File: src/rtl/alu_seq.sv
// rtl/alu_seq.sv - instruction sequencer that decodes, issues to and writes back from an external ALU
// Optional result flags are built only when ALU_SEQ_FLAGS_EN is defined.
module alu_seq #(
  parameter int NREGS = 8,
  parameter int W     = 16
) (
  input  logic         clk,
  input  logic         rst_n,
  input  logic         instr_valid,
  output logic         instr_ready,
  input  logic [15:0]  instr,
  output logic         alu_en,
  output logic [3:0]   alu_oper,
  output logic [W-1:0] alu_a,
  output logic [W-1:0] alu_b,
  input  logic [W-1:0] alu_q,
  output logic         done,
  output logic         illegal,
  input  logic         err_clr,
  input  logic [2:0]   rd_sel,
  output logic [W-1:0] rd_data,
  output logic         flag_z,
  output logic         flag_n
);

  typedef enum logic [1:0] {IDLE, ISSUE, CAPT} state_t;

  state_t       state_q, state_d;
  logic [15:0]  instr_q, instr_d;
  logic [W-1:0] rf_q [NREGS];
  logic [W-1:0] rf_d [NREGS];
  logic         alu_en_q, alu_en_d;
  logic [3:0]   alu_oper_q, alu_oper_d;
  logic [W-1:0] alu_a_q, alu_a_d;
  logic [W-1:0] alu_b_q, alu_b_d;
  logic         done_q, done_d;
  logic         illegal_q, illegal_d;
  logic         illegal_set;
  logic [3:0]   op_in;
  logic [W-1:0] wr_data;

  assign op_in = instr[15:12];

  // LDI writes its zero-extended 9-bit immediate instead of the ALU result
  assign wr_data = (instr_q[15:12] == 4'd12) ? {{(W-9){1'b0}}, instr_q[8:0]} : alu_q;

  always_comb begin
    state_d     = state_q;
    instr_d     = instr_q;
    rf_d        = rf_q;
    alu_en_d    = 1'b0;
    alu_oper_d  = 4'd0;
    alu_a_d     = '0;
    alu_b_d     = '0;
    done_d      = 1'b0;
    illegal_set = 1'b0;
    case (state_q)
      IDLE: begin
        if (instr_valid) begin
          instr_d = instr;
          if (op_in >= 4'd1 && op_in <= 4'd11) begin
            state_d    = ISSUE;
            alu_en_d   = 1'b1;
            alu_oper_d = op_in;
            alu_a_d    = rf_q[instr[8:6]];
            alu_b_d    = rf_q[instr[5:3]];
          end else if (op_in == 4'd12) begin
            state_d = ISSUE;
          end else begin
            done_d      = 1'b1;
            illegal_set = (op_in >= 4'd13);
          end
        end
      end
      ISSUE: begin
        state_d = CAPT;
      end
      CAPT: begin
        rf_d[instr_q[11:9]] = wr_data;
        done_d              = 1'b1;
        state_d             = IDLE;
      end
      default: begin
        state_d = IDLE;
      end
    endcase
    illegal_d = illegal_set ? 1'b1 : (err_clr ? 1'b0 : illegal_q);
  end

  always_ff @(posedge clk or negedge rst_n) begin
    if (!rst_n) begin
      state_q    <= IDLE;
      instr_q    <= '0;
      alu_en_q   <= 1'b0;
      alu_oper_q <= 4'd0;
      alu_a_q    <= '0;
      alu_b_q    <= '0;
      done_q     <= 1'b0;
      illegal_q  <= 1'b0;
      for (int i = 0; i < NREGS; i++) rf_q[i] <= '0;
    end else begin
      state_q    <= state_d;
      instr_q    <= instr_d;
      alu_en_q   <= alu_en_d;
      alu_oper_q <= alu_oper_d;
      alu_a_q    <= alu_a_d;
      alu_b_q    <= alu_b_d;
      done_q     <= done_d;
      illegal_q  <= illegal_d;
      rf_q       <= rf_d;
    end
  end

  assign instr_ready = (state_q == IDLE);
  assign alu_en      = alu_en_q;
  assign alu_oper    = alu_oper_q;
  assign alu_a       = alu_a_q;
  assign alu_b       = alu_b_q;
  assign done        = done_q;
  assign illegal     = illegal_q;
  assign rd_data     = rf_q[rd_sel];

`ifdef ALU_SEQ_FLAGS_EN
  logic flag_z_q, flag_z_d;
  logic flag_n_q, flag_n_d;

  always_comb begin
    flag_z_d = flag_z_q;
    flag_n_d = flag_n_q;
    if (state_q == CAPT) begin
      flag_z_d = (wr_data == '0);
      flag_n_d = wr_data[W-1];
    end
  end

  always_ff @(posedge clk or negedge rst_n) begin
    if (!rst_n) begin
      flag_z_q <= 1'b0;
      flag_n_q <= 1'b0;
    end else begin
      flag_z_q <= flag_z_d;
      flag_n_q <= flag_n_d;
    end
  end

  assign flag_z = flag_z_q;
  assign flag_n = flag_n_q;
`else
  assign flag_z = 1'b0;
  assign flag_n = 1'b0;
`endif

endmodule
File: config.mk
export PLATFORM = asap7
export DESIGN_NAME = alu_seq
export DESIGN_NICKNAME = d
export VERILOG_FILES = /design/src/rtl/alu_seq.sv
export SDC_FILE = /design/constraint.sdc
export NUM_CORES = 1
export LEC_CHECK = 0
export ABC_AREA = 1
export BUFFER_PORTS_ARGS = -buffer_cell BUFx2_ASAP7_75t_R
export CAP_MARGIN = 10
export CORE_ASPECT_RATIO = 1.75
export CORE_MARGIN = 0.5
export CORE_UTILIZATION = 50
export CORNER = TC
export CTS_CLUSTER_DIAMETER = 5
export DETAILED_ROUTE_END_ITERATION = 16
export PLACE_DENSITY = 0.73
export REMOVE_ABC_BUFFERS = 1
export SETUP_SLACK_MARGIN = 15.0
export SLEW_MARGIN = 25
export SYNTH_ARGS = -nofsm -noshare
export SYNTH_HDL_FRONTEND = slang
export SYNTH_SLANG_ARGS = --single-unit
File: constraint.sdc
# times in ps, capacitances in fF
create_clock -name clk -period 250 [get_ports clk]
set_input_delay 50 -clock clk [delete_from_list [all_inputs] [get_ports clk]]
set_output_delay 50 -clock clk [all_outputs]
set_load 0.5 [all_outputs]
# == After elaboration in Yosys (flattened, before gate mapping) ==
# Cells that the tools add are included.
# totals
regBits,185
inputBits,39
output_inout_bits,58
wordCells,79
# op_classes
magnitude_cmp,8
n_eq_ne,6
n_mux,39
bitwise_logic,4
n_reduce_logical,6
# op_table
operator,n
16-bit 2-to-1 mux,14
16-bit binary-select mux with 3-bit select,3
128-bit bitwise mux,1
16-bit demux with 3-bit select,1
4-bit >= comparator (second input constant),5
3-bit inverter with 4-bit output,4
1-bit 2-to-1 mux,12
4-bit 2-to-1 mux,3
4-bit equality test (second input constant),2
2-bit 2-to-1 mux,3
4-bit by 1-bit >= comparator with 1-bit output (second input constant),1
4-bit less-or-equal comparator (second input constant),1
4-bit by 1-bit < comparator with 1-bit output (second input constant),1
2-bit one-hot mux with 2 select lines,1
2-bit AND reduction,2
3-bit by 1-bit inequality test with 1-bit output (second input constant),1
2-bit by 1-bit equality test with 1-bit output (second input constant),1
2-bit equality test (second input constant),1
1-bit logical AND,2
2-bit logical NOT,1
2-bit inequality test (second input constant),1
1-bit one-hot mux with 2 select lines,1
2-bit nonzero test,1

# == Depth between registers and ports, before layout ==
# Gate-level depths: netlist (run 1).
# logic_depth
ltp_word,7
depth_mapped,8
mapped_depth_nobuf,6

# == Worst setup path before layout (run 1) ==
# OpenSTA, ideal clock, no wires.
# synth_timing
kind,register -> register
start,register state_q[0]
end,register rf_q[1] in the netlist's numbering
setup_ps,28.6
t_arrival_ps,222.5
required_ps,221.4
setup_slack_ps,-1.1
stages_incl_launch_ff,7
n_path_buf,1
period_less_slack_ps,251.1
cell_sequence,DFFASRHQNx1 > NAND2x2 > NOR2x2 > NAND2x2 > BUFx12f > NAND2x2 > OAI21x1
# synth_between
elab_chain_cells,1
# synth_rtl
item,line,text
from (decl),28,"state_t state_q, state_d;"
from (signal assigned),102,state_q <= state_d;
2-bit equality test,57,case (state_q)
to (signal assigned),110,rf_q <= rf_d;
to (decl),30,logic [W-1:0] rf_q [NREGS];
# No other way between the ends.
# A chain may end at the register's enable or synchronous reset.

# == Worst setup path after layout (run 1) ==
# layout_timing
start,register rf_q[99] in the netlist's numbering
end,output port rd_data[3]
# layout_between
elab_chain_cells,3
# layout_rtl
item,line,text
16-bit binary-select mux with 3-bit select,121,assign rd_data = rf_q[rd_sel];
16-bit 2-to-1 mux (implied by the code) (2 in a row),121,
to (decl),21,"output logic [W-1:0] rd_data,"
# No other way between the ends. The select of a mux whose other input is x is not followed.

==> results of run 1 <==
## cells by family (layout without fill, tap and decap cells)
logic type | Yosys count | in the layout
flip-flops | 185 | 185
buffers and inverters | 257 | 531
AND/OR/NAND/NOR | 570 | 570
other | 2 | 187
AO/OA/AOI/OAI | 508 | 508
## stage by stage
stage          TNS (ps)  instance area (um^2)
2_1_floorplan    -14098                 194.6
3_3_place_gp     -234.7                 220.8
3_5_place_dp     -298.1                 220.8
4_1_cts          -564.5                 240.8
5_1_grt           -1599                 248.9
6_report          -1058                 248.9
## sequential cells by signal (all words and copies together) (netlist names), 2 cells and up
signal and count:
state_q 2, instr_q 16, alu_a 16, rf_q 128, alu_oper 4, alu_b 16
## how the worst min path moves through the flow
stage                        startpoint                     end  slack, ps
finish                         instr[1]  instr_q[1]$_DFFE_PN0P_          5
CTS                            instr[9]  instr_q[9]$_DFFE_PN0P_          3
detailed placement  illegal$_DFFE_PN0P_     illegal$_DFFE_PN0P_         57
global route                   instr[1]  instr_q[1]$_DFFE_PN0P_          2
floorplan                         rst_n      alu_a[0]$_DFF_PN0_         29
global placement    illegal$_DFFE_PN0P_     illegal$_DFFE_PN0P_         58
## layout make-up
| cell class | instances | area, um^2 | share of cell area (%) |
|---|---|---|---|
| sequential | 185 | 70.13 | 28.18 |
| clock inverter | 11 | 1.050 | 0.4218 |
| multi-input combinational | 1078 | 113.5 | 45.60 |
| tie | 187 | 8.179 | 3.286 |
| clock buffer | 21 | 5.992 | 2.408 |
| timing repair buffer | 347 | 37.00 | 14.87 |
| inverter | 152 | 7.436 | 2.988 |
| tap | 192 | 5.599 | 2.249 |
## routing by layer
metal | global-route usage (%) | up-vias | wire length, um
M4 | 2.567 | 110 | 664
M7 | 0 | - | 0
M6 | 0 | 0 | 0
M3 | 33.10 | 1133 | 2945
M2 | 31.03 | 8530 | 1543
M1 | - | 5548 | -
M5 | 2.956 | 0 | 117
## power by group
part,switching (mW),internal [mW]
Clock,0.390,0.530
Sequential,0.200,1.33
Combinational,1.53,1.20
## Yosys cell counts
| cell type | n |
|---|---|
| INVx2 | 8 |
| AND3x1 | 5 |
| NAND3x1 | 9 |
| AND2x2 | 105 |
| AO21x1 | 105 |
| BUFx2 | 55 |
| NOR2x1 | 178 |
| BUFx3 | 32 |
| NAND2x2 | 43 |
| TIEHIx1 | 1 |
| BUFx6f | 9 |
| BUFx4 | 1 |
| BUFx4f | 4 |
| INVx1 | 143 |
| TIELOx1 | 1 |
| INVx3 | 1 |
| NAND2x1 | 224 |
| OAI22x1 | 1 |
| OR3x1 | 1 |
| OR2x2 | 1 |
| AND3x4 | 1 |
| OAI21x1 | 305 |
| BUFx12f | 4 |
| NOR2x2 | 3 |
| DFFASRHQNx1 | 185 |
| AOI21x1 | 97 |
## critical path, cell delays in order (launching register included)
cell,delay [ps]
DFFASRHQNx1,72
AND2x2,32
NOR2x1,13
OAI21x1,12
NAND2x1,13
BUFx3,18
## repair_timing
| item | 4_1_cts | 5_1_grt |
|---|---|---|
| resized for setup | 125 | 97 |
| setup buffers | 76 | 29 |
| pin swaps | 43 | 58 |
| hold endpoints to repair | 37 | 0 |
| hold buffers | 14 | 0 |
| setup endpoints to repair | 113 | 152 |
| gates cloned | 11 | 8 |
==> reports/metrics.cfg, run 1 <==
[placement]
pre_cts_slack_ps = -17.38
hpwl_mm = 3.317
gp_congestion = 0.5751
io_buffers = 94
place_inst = 2003

[floorplanning]
ios = 97
start_util_pct = 50.81
die_h_um = 27.21
coreArea_um2 = 386.3
die_w_um = 15.98
die_area_um2 = 434.7
num_rows = 96

[setup_path]
path_class = reg2out
critPathCaptureType = primary output
cp_max_fo = 4
startpoint = rf_q[99]$_DFFE_PN0P_
cp.arrival_ps = 241
r2r_start = state_q[1]$_DFFE_PN0P_
ff2ff_setup_slack_ps = -13
cp-endpoint = rd_data[3]
r2r_cells = 8
required_ps = 200
start_kind = flop
r2r-end = rf_q[84]$_DFFE_PN0P_

[clock_tree]
cts_buffer_depth = 2
clockRootBuffer = BUFx8
insertion_delay_ps = 83
clkSinkCount = 185
htree_levels = 4
clk_pin_slew_ps = 16
cts_tree = built
cts_buffers = 17

[route]
drt_iter0_drc = 244
ant_nets = 0
routed_wl_mm = 5.270
num_vias = 15320
drt_pass1_iterations = 4
route.detailed.drc = 0
viasPerCell = 7.051
wl_per_cell_um = 2.425

[timing]
max_freq_mhz = 3435
rsz0062_at_grt = yes
max_slew_margin_pct = 63.27
whs_ps = 4.677
hold_violations = 0
setup_ws_ps = -41.16
fin_crit_ps = 291.2
finClkSkew_ps = 8.305
setup_viol_count_final = 104
post-route-period-util_pct = 116.5
tightestPinTransition_ps = 117.5
drv_slew = 0

[synth]
syn_area_um2 = 196.3
synthXorXnorAreaFrac_pct = 0
synth_compound_area_share_pct = 28.64
netlist.area_leader.share_pct = 35.73
synth_simple_gate_area_share_pct = 27.16
ys_seq_elements = 185
avgSynthCellArea_um2 = 0.1290
synth_area_leaders = DFFASRHQNx1 36%, OAI21x1 18%, NAND2x1 10%
synth_comb_area_leader = compound AO/OA/AOI/OAI gates
synth_top_area_cell = DFFASRHQNx1
synth-adder-area-share_pct = 0
ys_seq_area_share_pct = 35.73
ys_types = 26
yosys_warnings = 1
synth_cells = 1522

[flow_run]
maxCapViolCount = 0

[cells_and_area]
fillerInstances = 1950
final_util_pct = 64.43
syn_to_final_growth_pct = 26.80
layout_commonest_cell = OAI21x1
drive_gt1_share_pct = 32.76
nets = 2007
mostFrequentLayoutCells = 305 x OAI21x1, 185 x DFFASRHQNx1, 185 x TIEHIx1
n_antenna_cell = 0
final_cells = 2173

[grt]
grt_max_degree = 47
grt_overflow_total = 0
track_usage_pct = 14.43
grt_pass1_wl_mm = 7.733
grt_pass1_vias = 13990

[worst_hold_path]
hp-class = in2reg
hold_depth = 3

[pwr]
ir_drop_mv = 7.879
leakagePower_nw = 190.1
total_power_mw = 5.193
powerDensity_nw_per_um2 = 20860

[run_status]
status = complete, but fails checks
violations = setup timing

(Power assumes the default switching activity.)
==> inputs of run 2 (changes only) <==
BUFFER_PORTS_ARGS = not set   (was -buffer_cell BUFx2_ASAP7_75t_R)
DONT_BUFFER_PORTS = 1   (was not set)
PLACE_DENSITY = 0.71   (was 0.73)
==> reports/metrics.cfg, run 2 (synthesis gave the netlist of run 1 again) <==
[cells_and_area]
multi_input_comb_area_um2 = 112.8
layout_commonest_cell = OAI21x1
largest_register_ffs = 128
fillerInstances = 1957
mostFrequentLayoutCells = 305 x OAI21x1, 185 x DFFASRHQNx1, 185 x TIEHIx1
drive_gt1_share_pct = 29.56
regMostFlops = rf_q
seqCellArea_um2 = 70.13
nets = 1928
n_antenna_cell = 0
syn_to_final_growth_pct = 23.64
final_area_um2 = 242.7

[timing]
hold_violations = 0
post-route-period-util_pct = 125.3
whs_ps = 2.782
rsz0062_at_grt = yes
setup_viol_count_final = 48
drv_slew = 0
max_freq_mhz = 3191
max_slew_margin_pct = 1.091
tightestPinTransition_ps = 316.5
setup_ws_ps = -63.35
tns_ps = -687.3
finClkSkew_ps = 7.287
fin_crit_ps = 313.3

[floorplanning]
ios = 97
start_util_pct = 50.81
die_h_um = 27.21
num_rows = 96
die_w_um = 15.98
die_area_um2 = 434.7
coreArea_um2 = 386.3

[setup_path]
cpLargestDelayFamily = simple AND/OR/NAND/NOR gates
cp_max_fo = 113
path_class = in2out
critPathMaxStageDelay_ps = 69
critical_path.slowest_cell = AND2x2
worstPathCellList = AND2x2, NOR2x1, OAI21x1, NAND2x1
cp.arrival_ps = 263
r2r_start = state_q[0]$_DFFE_PN0P_
start_kind = primary input
startpoint = rd_sel[0]
required_ps = 200
critPathCaptureType = primary output
critPathBufInv = 0

[run_status]
violations = setup timing
status = complete, but fails checks

[grt]
grt_max_degree = 186
grt_overflow_total = 0
grt_pass1_wl_mm = 7.387
track_usage_pct = 13.74
grt_pass1_vias = 13070

[placement]
gp_congestion = 0.5486
placed_area_um2 = 208.7
hpwl_mm = 2.961
io_buffers = 0

[pwr]
powerDensity_nw_per_um2 = 20580
leakagePower_nw = 188.3
ir_drop_mv = 8.190

[flow_run]
maxCapViolCount = 0

[worst_hold_path]
hp-class = in2async

[clock_tree]
htree_levels = 4
cts_tree = built
insertion_delay_ps = 81
cts_buffers = 17
cts_buffer_depth = 2
clk_pin_slew_ps = 14
clkSinkCount = 185
clockRootBuffer = BUFx8

[route]
num_vias = 14850
viasPerCell = 7.097
ant_nets = 0
routed_wl_mm = 5.112
drt_iter0_drc = 198
wl_per_cell_um = 2.442
route.detailed.drc = 0
drt_pass1_iterations = 4

run 2: power breakdown:
group          switching [mW]  total (mW)  internal, mW
combinational            1.45        2.55          1.10
clock                   0.378       0.916         0.538
sequential              0.199        1.53          1.33
run 2: final timing paths:
check / to / slack, ps / depth (start not counted)
min in group clk: alu_b[2]$_DFF_PN0_ / 3 / 3
max in group asynchronous: rf_q[22]$_DFFE_PN0P_ / 102 / 4
worst min register to register: instr_q[13]$_DFFE_PN0P_ / 72 / 2
worst max register to register: rf_q[72]$_DFFE_PN0P_ / -9 / 7
worst min-delay path: rf_q[80]$_DFFE_PN0P_ / 3 / 3
worst max-delay path: rd_data[6] / -63 / 4
run 2: routing by layer:
| metal | global-route usage [%] | routed length [um] | vias up | part of all wire, % |
|---|---|---|---|---|
| M1 | - | - | 5389 | - |
| M2 | 29.97 | 1541 | 8351 | 30 |
| M3 | 31.20 | 2835 | 1026 | 55 |
| M4 | 3.129 | 655 | 86 | 13 |
| M5 | 2.017 | 78 | 2 | 1.5 |
| M6 | 0 | 2 | 0 | 0.039 |
| M7 | 0 | 0 | - | 0 |
run 2: tightest hold or removal path, cell delays in order:
cell,delay [ps]
BUFx2,13
BUFx2,16
BUFx8,31
run 2: per-stage QoR:
stage,setup WS (ps),total power [mW],instances,util (%)
floorplan,-120.0,3.365,1602,-
global placement,-5.454,3.545,1863,54.02
detailed placement,-8.103,3.575,1863,54.02
CTS,-26.95,4.846,2042,59.91
global route,-34.73,5.153,2093,62.82
finish,-63.35,4.996,2093,62.82
run 2: area by class of cell:
type,instances,area share [%]
inverter,152,3.100
clock inverter,8,0.3785
tap,192,2.307
tie,187,3.370
clock buffer,23,2.571
timing repair buffer,268,12.90
multi-input combinational,1078,46.48
sequential,185,28.90
run 2: repair_timing:
item | 4_1_cts | 5_1_grt
setup endpoints to repair | 173 | 156
hold endpoints to repair | 293 | 66
gates resized for setup | 90 | 130
hold buffers | 39 | 5
setup buffers | 101 | 33
pin swaps | 46 | 35
gates cloned | 8 | 13
